**config.mk**
```make
export PLATFORM = ihp-sg13g2
export DESIGN_NAME = stub_hit_scheduler_flat
export DESIGN_NICKNAME = d
export VERILOG_FILES = /design/src/rtl/stub_hit_scheduler_if.sv /design/src/rtl/stub_hit_scheduler.sv /design/src/flat_wrapper.sv
export SDC_FILE = /design/constraint.sdc
export NUM_CORES = 2
export LEC_CHECK = 0
export BUFFER_PORTS_ARGS = -buffer_cell sg13g2_buf_4
export CAP_MARGIN = 30
export CORE_ASPECT_RATIO = 2
export CORE_MARGIN = 24
export CORE_UTILIZATION = 54
export DETAILED_ROUTE_END_ITERATION = 6
export HOLD_SLACK_MARGIN = 0.1
export PLACE_DENSITY = 0.72
export RECOVER_POWER = 100
export SLEW_MARGIN = 20
export SYNTH_ARGS = -nofsm -noshare
export SYNTH_HDL_FRONTEND = slang
export SYNTH_SLANG_ARGS = --single-unit
```
**constraint.sdc**
```tcl
create_clock -name clk -period 3.9 [get_ports clk]
set_clock_uncertainty 0.15 [all_clocks]
set_input_delay 0.78 -clock clk [delete_from_list [all_inputs] [get_ports clk]]
set_output_delay 0.78 -clock clk [all_outputs]
set_load 0.02 [all_outputs]
```
**src/rtl/stub_hit_scheduler_if.sv**
```systemverilog
// Record input stream and parallel hit output bundle of stub_hit_scheduler.
// slave: the scheduler side; master: the record source / hit consumer side.
interface stub_hit_scheduler_if #(
  parameter int N_HITS = 3,
  parameter int STUB_W = 8,
  parameter int BEND_W = 5,
  parameter int TS_W   = 32
);
  localparam int DATA_W = STUB_W + BEND_W;

  logic                     rec_valid;
  logic                     rec_ready;
  logic [TS_W-1:0]          rec_ts;
  logic [5:0]               rec_layer;
  logic [3:0]               rec_phi;
  logic [3:0]               rec_z;
  logic [2:0]               rec_fe;
  logic [STUB_W-1:0]        rec_stub;
  logic [BEND_W-1:0]        rec_bend;

  logic [N_HITS-1:0]        hit_dv;
  logic [N_HITS*DATA_W-1:0] hit_data;
  logic [TS_W-1:0]          hit_ts;
  logic                     hit_ovf;

  modport master (
    output rec_valid, rec_ts, rec_layer, rec_phi, rec_z, rec_fe, rec_stub, rec_bend,
    input  rec_ready, hit_dv, hit_data, hit_ts, hit_ovf
  );

  modport slave (
    input  rec_valid, rec_ts, rec_layer, rec_phi, rec_z, rec_fe, rec_stub, rec_bend,
    output rec_ready, hit_dv, hit_data, hit_ts, hit_ovf
  );
endinterface

```
**src/rtl/stub_hit_scheduler.sv**
```systemverilog
// Filters timestamped stub records for this front-end into an in-order FIFO and,
// on each BX strobe, emits up to N_HITS stubs whose timestamp equals the BX counter.
module stub_hit_scheduler #(
  parameter int N_HITS = 3,
  parameter int STUB_W = 8,
  parameter int BEND_W = 5,
  parameter int TS_W   = 32,
  parameter int DEPTH  = 16
) (
  input  logic                   clk,
  input  logic                   rst_n,
  input  logic                   en_i,
  input  logic [5:0]             layer_i,
  input  logic [3:0]             phi_i,
  input  logic [3:0]             z_i,
  input  logic [2:0]             fe_i,
  stub_hit_scheduler_if.slave    rec_if,
  output logic [TS_W-1:0]        ts_cnt_o,
  output logic [15:0]            late_cnt_o,
  output logic [15:0]            ovf_cnt_o,
  output logic [$clog2(DEPTH):0] fifo_level_o
);
  localparam int DATA_W = STUB_W + BEND_W;
  localparam int ENT_W  = TS_W + DATA_W;
  localparam int AW     = $clog2(DEPTH);
  localparam int LVL_W  = AW + 1;

  logic [ENT_W-1:0]         mem_q [DEPTH];
  logic [AW-1:0]            wr_ptr_q;
  logic [AW-1:0]            rd_ptr_q;
  logic [LVL_W-1:0]         level_q;
  logic [LVL_W-1:0]         level_d;
  logic                     ready_q;
  logic [TS_W-1:0]          ts_cnt_q;
  logic [N_HITS-1:0]        hit_dv_q;
  logic [N_HITS*DATA_W-1:0] hit_data_q;
  logic [TS_W-1:0]          hit_ts_q;
  logic                     hit_ovf_q;
  logic [15:0]              late_cnt_q;
  logic [15:0]              late_cnt_d;
  logic [15:0]              ovf_cnt_q;
  logic [15:0]              ovf_cnt_d;

  logic                     addr_match_s;
  logic                     push_s;
  logic [3:0]               pop_s;
  logic [N_HITS:0]          head_occ_s;
  logic [TS_W-1:0]          head_ts_s   [N_HITS+1];
  logic [DATA_W-1:0]        head_data_s [N_HITS+1];
  logic                     scan_s;
  logic [3:0]               n_pop_s;
  logic [3:0]               n_late_s;
  logic [3:0]               n_hit_s;
  logic [N_HITS*DATA_W-1:0] slot_data_s;
  logic [N_HITS-1:0]        slot_dv_s;
  logic                     ovf_s;
  logic [16:0]              late_sum_s;

  // Head window: the N_HITS candidates plus the one behind them for overflow detection.
  always_comb begin
    for (int i = 0; i <= N_HITS; i++) begin
      head_occ_s[i]  = (LVL_W'(i) < level_q);
      head_ts_s[i]   = mem_q[rd_ptr_q + AW'(i)][ENT_W-1 -: TS_W];
      head_data_s[i] = mem_q[rd_ptr_q + AW'(i)][DATA_W-1:0];
    end
  end

  // BX scan: pop the due prefix, packing on-time stubs into slots in FIFO order.
  always_comb begin
    scan_s      = 1'b1;
    n_pop_s     = 4'd0;
    n_late_s    = 4'd0;
    n_hit_s     = 4'd0;
    slot_data_s = '0;
    slot_dv_s   = '0;
    for (int i = 0; i < N_HITS; i++) begin
      if (scan_s && head_occ_s[i] && (head_ts_s[i] <= ts_cnt_q)) begin
        n_pop_s = n_pop_s + 4'd1;
        if (head_ts_s[i] == ts_cnt_q) begin
          slot_data_s = slot_data_s | ((N_HITS*DATA_W)'(head_data_s[i]) << (n_hit_s * DATA_W));
          slot_dv_s   = slot_dv_s | (N_HITS'(1) << n_hit_s);
          n_hit_s     = n_hit_s + 4'd1;
        end else begin
          n_late_s = n_late_s + 4'd1;
        end
      end else begin
        scan_s = 1'b0;
      end
    end
    ovf_s = (n_hit_s == 4'(N_HITS)) && head_occ_s[N_HITS] && (head_ts_s[N_HITS] == ts_cnt_q);
  end

  // Write filter, FIFO occupancy and saturating statistics.
  always_comb begin
    addr_match_s = (rec_if.rec_layer == layer_i) && (rec_if.rec_phi == phi_i) &&
                   (rec_if.rec_z == z_i) && (rec_if.rec_fe == fe_i);
    push_s       = rec_if.rec_valid && ready_q && addr_match_s;
    pop_s        = en_i ? n_pop_s : 4'd0;
    level_d      = level_q + LVL_W'(push_s) - LVL_W'(pop_s);
    late_sum_s   = {1'b0, late_cnt_q} + 17'(en_i ? n_late_s : 4'd0);
    late_cnt_d   = late_sum_s[16] ? 16'hFFFF : late_sum_s[15:0];
    if (en_i && ovf_s && (ovf_cnt_q != 16'hFFFF)) begin
      ovf_cnt_d = ovf_cnt_q + 16'd1;
    end else begin
      ovf_cnt_d = ovf_cnt_q;
    end
  end

  // Control, counters and registered hit outputs; hit data/ts hold between BXs.
  always_ff @(posedge clk or negedge rst_n) begin
    if (!rst_n) begin
      wr_ptr_q   <= '0;
      rd_ptr_q   <= '0;
      level_q    <= '0;
      ready_q    <= 1'b1;
      ts_cnt_q   <= '0;
      hit_dv_q   <= '0;
      hit_data_q <= '0;
      hit_ts_q   <= '0;
      hit_ovf_q  <= 1'b0;
      late_cnt_q <= 16'd0;
      ovf_cnt_q  <= 16'd0;
    end else begin
      wr_ptr_q   <= wr_ptr_q + AW'(push_s);
      rd_ptr_q   <= rd_ptr_q + AW'(pop_s);
      level_q    <= level_d;
      ready_q    <= (level_d != LVL_W'(DEPTH));
      late_cnt_q <= late_cnt_d;
      ovf_cnt_q  <= ovf_cnt_d;
      if (en_i) begin
        ts_cnt_q   <= ts_cnt_q + TS_W'(1);
        hit_dv_q   <= slot_dv_s;
        hit_data_q <= slot_data_s;
        hit_ts_q   <= ts_cnt_q;
        hit_ovf_q  <= ovf_s;
      end else begin
        hit_dv_q  <= '0;
        hit_ovf_q <= 1'b0;
      end
    end
  end

  // FIFO storage; validity is tracked by the pointers, so no reset is needed here.
  always_ff @(posedge clk) begin
    if (push_s) begin
      mem_q[wr_ptr_q] <= {rec_if.rec_ts, rec_if.rec_stub, rec_if.rec_bend};
    end else begin
      mem_q[wr_ptr_q] <= mem_q[wr_ptr_q];
    end
  end

  assign rec_if.rec_ready = ready_q;
  assign rec_if.hit_dv    = hit_dv_q;
  assign rec_if.hit_data  = hit_data_q;
  assign rec_if.hit_ts    = hit_ts_q;
  assign rec_if.hit_ovf   = hit_ovf_q;
  assign ts_cnt_o         = ts_cnt_q;
  assign late_cnt_o       = late_cnt_q;
  assign ovf_cnt_o        = ovf_cnt_q;
  assign fifo_level_o     = level_q;
endmodule
```
**src/flat_wrapper.sv**
```systemverilog
// flat-port wrapper written by rule: the top's interface ports become plain ports
module stub_hit_scheduler_flat 
#(
  parameter int N_HITS = 3,
  parameter int STUB_W = 8,
  parameter int BEND_W = 5,
  parameter int TS_W   = 32,
  parameter int DEPTH  = 16
)
  (clk, rst_n, en_i, layer_i, phi_i, z_i, fe_i, ts_cnt_o, late_cnt_o, ovf_cnt_o, fifo_level_o, rec_if_rec_valid, rec_if_rec_ts, rec_if_rec_layer, rec_if_rec_phi, rec_if_rec_z, rec_if_rec_fe, rec_if_rec_stub, rec_if_rec_bend, rec_if_rec_ready, rec_if_hit_dv, rec_if_hit_data, rec_if_hit_ts, rec_if_hit_ovf);
  stub_hit_scheduler_if #(.N_HITS(N_HITS), .STUB_W(STUB_W), .BEND_W(BEND_W), .TS_W(TS_W)) rec_if_i ();
  input  logic clk;
  input  logic rst_n;
  input  logic en_i;
  input  logic [5:0] layer_i;
  input  logic [3:0] phi_i;
  input  logic [3:0] z_i;
  input  logic [2:0] fe_i;
  output logic [TS_W-1:0] ts_cnt_o;
  output logic [15:0] late_cnt_o;
  output logic [15:0] ovf_cnt_o;
  output logic [$clog2(DEPTH):0] fifo_level_o;
  input wire logic [$bits(rec_if_i.rec_valid)-1:0] rec_if_rec_valid;
  input wire logic [$bits(rec_if_i.rec_ts)-1:0] rec_if_rec_ts;
  input wire logic [$bits(rec_if_i.rec_layer)-1:0] rec_if_rec_layer;
  input wire logic [$bits(rec_if_i.rec_phi)-1:0] rec_if_rec_phi;
  input wire logic [$bits(rec_if_i.rec_z)-1:0] rec_if_rec_z;
  input wire logic [$bits(rec_if_i.rec_fe)-1:0] rec_if_rec_fe;
  input wire logic [$bits(rec_if_i.rec_stub)-1:0] rec_if_rec_stub;
  input wire logic [$bits(rec_if_i.rec_bend)-1:0] rec_if_rec_bend;
  output wire logic [$bits(rec_if_i.rec_ready)-1:0] rec_if_rec_ready;
  output wire logic [$bits(rec_if_i.hit_dv)-1:0] rec_if_hit_dv;
  output wire logic [$bits(rec_if_i.hit_data)-1:0] rec_if_hit_data;
  output wire logic [$bits(rec_if_i.hit_ts)-1:0] rec_if_hit_ts;
  output wire logic [$bits(rec_if_i.hit_ovf)-1:0] rec_if_hit_ovf;
  assign rec_if_i.rec_valid = rec_if_rec_valid;
  assign rec_if_i.rec_ts = rec_if_rec_ts;
  assign rec_if_i.rec_layer = rec_if_rec_layer;
  assign rec_if_i.rec_phi = rec_if_rec_phi;
  assign rec_if_i.rec_z = rec_if_rec_z;
  assign rec_if_i.rec_fe = rec_if_rec_fe;
  assign rec_if_i.rec_stub = rec_if_rec_stub;
  assign rec_if_i.rec_bend = rec_if_rec_bend;
  assign rec_if_rec_ready = rec_if_i.rec_ready;
  assign rec_if_hit_dv = rec_if_i.hit_dv;
  assign rec_if_hit_data = rec_if_i.hit_data;
  assign rec_if_hit_ts = rec_if_i.hit_ts;
  assign rec_if_hit_ovf = rec_if_i.hit_ovf;
  stub_hit_scheduler #(.N_HITS(N_HITS), .STUB_W(STUB_W), .BEND_W(BEND_W), .TS_W(TS_W), .DEPTH(DEPTH)) u_core (.clk(clk), .rst_n(rst_n), .en_i(en_i), .layer_i(layer_i), .phi_i(phi_i), .z_i(z_i), .fe_i(fe_i), .rec_if(rec_if_i), .ts_cnt_o(ts_cnt_o), .late_cnt_o(late_cnt_o), .ovf_cnt_o(ovf_cnt_o), .fifo_level_o(fifo_level_o));
endmodule
```
## After elaboration in Yosys (flattened, before gate mapping)

Memory sizes are Yosys's and may differ from the RTL's.
Index checks and enable logic that the tools add are counted.

| word-level totals | value |
|---|---|
| register bits | 153 |
| bits in writable memories | 720 |
| input bits | 83 |
| memories kept | 1 |

| operators by class | value |
|---|---|
| add/sub/neg operators | 16 |
| multiply operators | 2 |
| $lt $le $gt $ge | 7 |
| eq/ne operators | 12 |
| shifts and indexed selects | 4 |
| muxes and demuxes | 38 |
| bitwise logic cells | 5 |
| reduce and logical (&&, ||, !) cells | 15 |

Memories:

| name | depth | bits a word | read ports | clocked after memory_dff | wr ports | line | source |
|---|---|---|---|---|---|---|---|
| u_core.mem_q | 16 | 45 | 4 | 0 | 1 | stub_hit_scheduler.sv:28 | `logic [ENT_W-1:0] mem_q [DEPTH];` |

Operator list:

| operator | count |
|---|---|
| 39-bit 2-to-1 mux | 5 |
| 32-bit == test | 4 |
| 32-bit <= comparator | 3 |
| 39-bit bitwise OR | 2 |
| 13-bit by 8-bit left shift with 39-bit output | 2 |
| 4-bit 2-to-1 mux | 14 |
| 45-bit 2-to-1 mux | 1 |
| 32-bit by 1-bit adder with 32-bit output, second input constant | 1 |
| 4-bit by 1-bit adder with 4-bit output, second input constant | 6 |
| 3-bit 2-to-1 mux | 6 |
| 16-bit by 17-bit adder with 17-bit output | 1 |
| 16-bit by 1-bit adder with 16-bit output, second input constant | 1 |
| 4-bit by 4-bit multiplier with 8-bit output, second input constant | 2 |
| 16-bit 2-to-1 mux | 1 |
| 16-bit inequality test, second input constant | 1 |
| 1-bit logical AND | 14 |
| 13-bit 2-to-1 mux | 1 |
| 1-bit by 5-bit < comparator with 1-bit output, first input constant | 2 |
| 2-bit by 5-bit < comparator with 1-bit output, first input constant | 2 |
| 1-bit 2-to-1 mux | 10 |
| 4-bit by 2-bit adder with 4-bit output, second input constant | 2 |
| 4-bit == test | 2 |
| 1-bit by 4-bit left shift with 3-bit output, first input constant | 2 |
| 6-bit == test | 1 |
| 12 further kinds | 13 |

## Logic depth before layout (Yosys ltp)

An unclocked memory read counts as a cell.

| depth | value |
|---|---|
| depth after elaboration | 15 |
| mapped depth | 26 |
| depth with buffers taken out | 16 |

## Worst setup path after synthesis

OpenSTA, ideal clock, no wires.

| path | value |
|---|---|
| path kind | register to register |
| from | register u_core.rd_ptr_q[3] |
| to | register u_core.ovf_cnt_q[5], in the netlist u_core.ovf_cnt_o[5] |
| data arrival time | 2.923 ns |
| required time | 3.624 ns |
| path slack | 0.700 ns |
| cell stages (with the launch flop) | 24 |
| clock period less this slack | 3.200 ns |
| path through | dfrbpq_1 buf_8 buf_16 buf_8 buf_8 buf_8 buf_4 buf_8 buf_8 xnor2_1 buf_2 buf_2 mux4_1 mux4_1 xnor2_1 nor4_1 nand4_1 nor4_1 nand3b_1 or2_1 buf_4 buf_4 nor3_2 xnor2_1 |

| between the ends | value |
|---|---|
| longest elaborated chain between the ends | 15 |

RTL lines:

| what | line | source |
|---|---|---|
| start: declaration | stub_hit_scheduler.sv:30 | `logic [AW-1:0] rd_ptr_q;` |
| start signal: assignment | stub_hit_scheduler.sv:125 | `rd_ptr_q <= rd_ptr_q + AW'(pop_s);` |
| memory 16 x 45 bit (*) | n/a |  |
| 32-bit <= comparator / 32-bit == test (equally long branches) | stub_hit_scheduler.sv:77, stub_hit_scheduler.sv:79 |  |
| 1-bit logical AND / 1-bit 2-to-1 mux (equally long branches) | stub_hit_scheduler.sv:77, stub_hit_scheduler.sv:79 |  |
| 4-bit 2-to-1 mux / 1-bit 2-to-1 mux (equally long branches) | stub_hit_scheduler.sv:77 | `if (scan_s && head_occ_s[i] && (head_ts_s[i] <= ts_cnt_q)) begin` |
| 4-bit by 1-bit adder with 4-bit output / 1-bit logical AND (equally long branches) | stub_hit_scheduler.sv:82, stub_hit_scheduler.sv:77 |  |
| 4-bit 2-to-1 mux / 1-bit logical AND (equally long branches) | stub_hit_scheduler.sv:79, stub_hit_scheduler.sv:77 |  |
| 4-bit 2-to-1 mux / 1-bit 2-to-1 mux (equally long branches) | stub_hit_scheduler.sv:77 |  |
| 4-bit by 1-bit adder with 4-bit output / 1-bit logical AND (equally long branches) | stub_hit_scheduler.sv:82, stub_hit_scheduler.sv:77 |  |
| 4-bit 2-to-1 mux / 1-bit logical AND (equally long branches) | stub_hit_scheduler.sv:79, stub_hit_scheduler.sv:77 |  |
| 4-bit 2-to-1 mux | stub_hit_scheduler.sv:77 |  |
| 4-bit by 2-bit == test with 1-bit output | stub_hit_scheduler.sv:90 | `ovf_s = (n_hit_s == 4'(N_HITS)) && head_occ_s[N_HITS] && (head_ts_s[N_HITS] == ts_cnt_q);` |
| 1-bit logical AND | stub_hit_scheduler.sv:90 |  |
| 1-bit logical AND (*) | stub_hit_scheduler.sv:90 |  |
| 1-bit logical AND (*) (2 in a row) | stub_hit_scheduler.sv:102 | `if (en_i && ovf_s && (ovf_cnt_q != 16'hFFFF)) begin` |
| end signal: assignment | stub_hit_scheduler.sv:129 | `ovf_cnt_q <= ovf_cnt_d;` |
| end: declaration | stub_hit_scheduler.sv:41 | `logic [15:0] ovf_cnt_q;` |

Every way passes the cells marked *; elsewhere a longest branch is shown, timed or not.
A chain may end at the register's enable or synchronous reset.

## Final worst setup path

| path | value |
|---|---|
| from | register u_core.rd_ptr_q[2] |
| to | register u_core.ready_q, in the netlist u_core.rec_if.rec_ready |

| between the ends | value |
|---|---|
| longest elaborated chain between the ends | 13 |

RTL lines:

| what | line | source |
|---|---|---|
| memory 16 x 45 bit (*) | n/a |  |
| branches (longest 8 deep; another with 32-bit <= comparator) | n/a |  |
| 4-bit 2-to-1 mux (*) | stub_hit_scheduler.sv:77 |  |
| 4-bit 2-to-1 mux (*) | stub_hit_scheduler.sv:98 | `pop_s = en_i ? n_pop_s : 4'd0;` |
| 5-bit by 4-bit subtractor with 5-bit output (*) | stub_hit_scheduler.sv:99 | `level_d = level_q + LVL_W'(push_s) - LVL_W'(pop_s);` |
| 5-bit inequality test (*) | stub_hit_scheduler.sv:127 | `ready_q <= (level_d != LVL_W'(DEPTH));` |
| end signal: assignment | stub_hit_scheduler.sv:127 |  |
| end: declaration | stub_hit_scheduler.sv:33 | `logic ready_q;` |

Every way passes the cells marked *.

==> results.md <==
* Post-Syn Instances at 5618
* IO buf count at 227
* Initial antenna violation count at 3
* P&R area growth vs syn at 14.6%
* CTS Buf Count at 127
* Post-layout util at 62.1%
* Place WS at -592 ps
* Pin count of the biggest net entering global routing at 17
* Gr ovfl total at 0
* Setup violators final at 0
* Reg2Reg Setup Slack at 10 ps
* Commonest cells after routing, fill and taps aside: mux2_1, buf_1, dfrbpq_1
* Dpl cells at 6735
* Antenna-violating nets left at 0
* Worst skew pair latency at 390 ps
* Vias at 52800
* Gp weighted congestion at 0.659
* Worst path slowest cell: a221oi_1
* Syn_area_per_cell at 19.5 um2
* Setup WS post-layout at 12.4 ps
* Most used DFF post-synth: dfrbpq_1
* Final slew viol count at 0
* Fraction of layout instances using a drive strength above 1 at 9.92%
* Data required, critical path at 4000 ps
* Routed WL at 325000 um
* Yosys cell types at 40
* Final critical-path required period at 3890 ps
* Share of the synthesized area in the top cell type at 39.0%
* Most common cell after layout, fill and taps aside: mux2_1
* # IOs at 228
* Slew @ Worst Pin at 645 ps
* Leakage at 5.62 uW
* Drt first-iter violations at 5971
* First-pass GRT wire length at 447000 um
* CTS tree: built
* Max-fanout violation count at 2
* Clock root cell: buf_16
* Core Footprint at 202000 um2
* DIE AREA at 251000 um2
* Area after DPL at 120000 um2
* Clock Tree Buf Depth at 3
* Die width at 367 um
* H-tree levels at 4
* CP max FO at 8
* DR vias/cell at 7.63
* Vias in the first global route at 48500
* Total power at 41000 uW
* Crit path launch type: register
* Crit end category: register
* DRC at 0
* RSZ-0062 raised after global routing: true
* Clock sink count at 873
* Hold crit path type: reg2reg
* Max incr delay on CP at 270 ps
* Hold-fix buffers, CTS at 0
* Outcome: complete, but fails checks
* Max VDD drop at 14.4 mV
* Hold Fails Final Rpt at 0
* Detail Placement HPWL at 264000 um
* Worst Path Class, Setup: reg2reg
* Mapped Area at 110000 um2
* Final instance area at 126000 um2
* Arrival time at the worst endpoint at 3990 ps
* Crit-path cells: buf_8, buf_2, nand2b_1, buf_4, o21ai_1, o21ai_1, nand4_1, nand3_1, nand4_1, nor4_2, buf_2, buf_1, nand4_1, buf_4, or2_1, and2_1, a221oi_1, a21o_2, buf_4, xor2_1, nand2_1, mux4_1, a21oi_1
* Pwr/cell area at 326 nW/um2
* First-pass iteration count of the detailed router at 7
* Die height at 686 um
* Leading post-synthesis cells by cell area: dfrbpq_1, mux2_1, mux4_1, buf_1, o21ai_1
* Non-Filler Instances at 6924
* Global-route usage over all layers at 16.4%
* Max Fclk at 257 MHz
* Failing checks: max-fanout violations
* Nets at 7004
* FF+latch count, synth at 873
* Area leader, netlist: dfrbpq_1
* Post-synthesis sequential area ratio at 39.0%
* Fin crit share at 99.7%
* Initial Util at 54.2%
* Max_cap viols at 0
* Number of cell rows at 168
* Synth warn at 1
* Slew HR at 74.3%
* Tapcells at 0
* Worst-path clk slew at 30 ps
* Wire per inst at 47.0 um
state kept, by name, indices dropped and copies added, names as in the netlist:
name,flops
u_core.late_cnt_o,16
u_core.wr_ptr_q,4
u_core.rd_ptr_q,4
u_core.fifo_level_o,5
u_core.mem_q,720
u_core.rec_if.hit_ovf,1
u_core.rec_if.hit_dv,3
u_core.ovf_cnt_o,16
u_core.rec_if.hit_data,39
u_core.ts_cnt_o,32
u_core.rec_if.rec_ready,1
u_core.rec_if.hit_ts,32
path summary, 6_finish.rpt:
| path | startpoint | cells after the start | endpoint |
|---|---|---|---|
| max | u_core.rd_ptr_q[2]$_DFF_PN0_ | 23 | u_core.rec_if.rec_ready$_DFF_PN1_ |
| min | u_core.ovf_cnt_o[7]$_DFFE_PN0P_ | 1 | u_core.ovf_cnt_o[7]$_DFFE_PN0P_ |
| max reg2reg | u_core.rd_ptr_q[2]$_DFF_PN0_ | 23 | u_core.rec_if.rec_ready$_DFF_PN1_ |
| min reg2reg | u_core.ovf_cnt_o[7]$_DFFE_PN0P_ | 1 | u_core.ovf_cnt_o[7]$_DFFE_PN0P_ |
| max in group asynchronous | rst_n | 5 | u_core.rec_if.hit_data[1]$_DFFE_PN0P_ |
| min in group asynchronous | rst_n | 2 | u_core.rec_if.hit_ts[13]$_DFFE_PN0P_ |
per-layer routing:
metal / vias up / part of all wire (%) / track usage, % / wire length [um]
Metal5: - / 0.19 / 0.00546 / 630
Metal4: 112 / 18 / 6.93 / 60100
Metal3: 4355 / 33 / 19.4 / 109000
Metal2: 25100 / 48 / 41.9 / 156000
Metal1: 23200 / - / - / -
cells by family (layout without fill, tap and decap cells):
group | after synthesis | in the layout | synth area share (%)
compound gates | 756 | 756 | 7.03
other cells | 1 | 721 | 0.00661
xor+xnor | 177 | 177 | 2.34
mux | 1636 | 1636 | 33.8
flops | 873 | 873 | 39.0
simple gates | 1189 | 1189 | 9.68
buf+inv | 986 | 1572 | 8.17
cell usage after synthesis, types with 62 or more instances:
master / n
buf_4: 86
nor2_1: 265
nand2b_1: 122
buf_2: 113
mux2_1: 1265
or2_1: 62
and2_1: 77
buf_1: 637
dfrbpq_1: 873
a21oi_1: 170
nor3_1: 96
xnor2_1: 146
a22oi_1: 174
inv_1: 87
o21ai_1: 296
a221oi_1: 70
nand2_1: 197
mux4_1: 371
nand3_1: 107
worst max-delay path: cells and delay by family (launching register included):
family | cells | cell delay [ps]
simple gates | 9 | 1330
buf+inv | 7 | 940
compound gates | 5 | 790
flops | 1 | 220
mux | 1 | 200
xor+xnor | 1 | 140
power breakdown:
part           internal (uW)  switching [uW]  total, uW
Combinational          10700           10200      20900
Clock                   4840            2730       7570
Sequential             12400             161      12500
Total                  27900           13100      41000
final cells by class:
type	instances	area [um2]
timing repair buffer	1353	13100
multi-input combinational	3758	58300
inverter	88	484
fill	9830	76600
clock buffer	130	5900
sequential	873	42800
clock inverter	1	5.44
antenna	1	5.44
tie	720	5230
timing repair:
action,in CTS,in global routing
resized for setup,23,174
endpoints found under the hold margin,0,0
pin swaps,10,88
setup endpoints to repair,85,79
setup buffers,5,52
per-stage QoR:
stage / hold WS (ps) / setup TNS, ps
3_3_place_gp: 129 / -5910
6_report: 127 / 0
5_1_grt: 158 / -456
3_5_place_dp: 136 / -36070
2_1_floorplan: 149 / 0
4_1_cts: 147 / 0
Power figures use the tool's default switching activity.
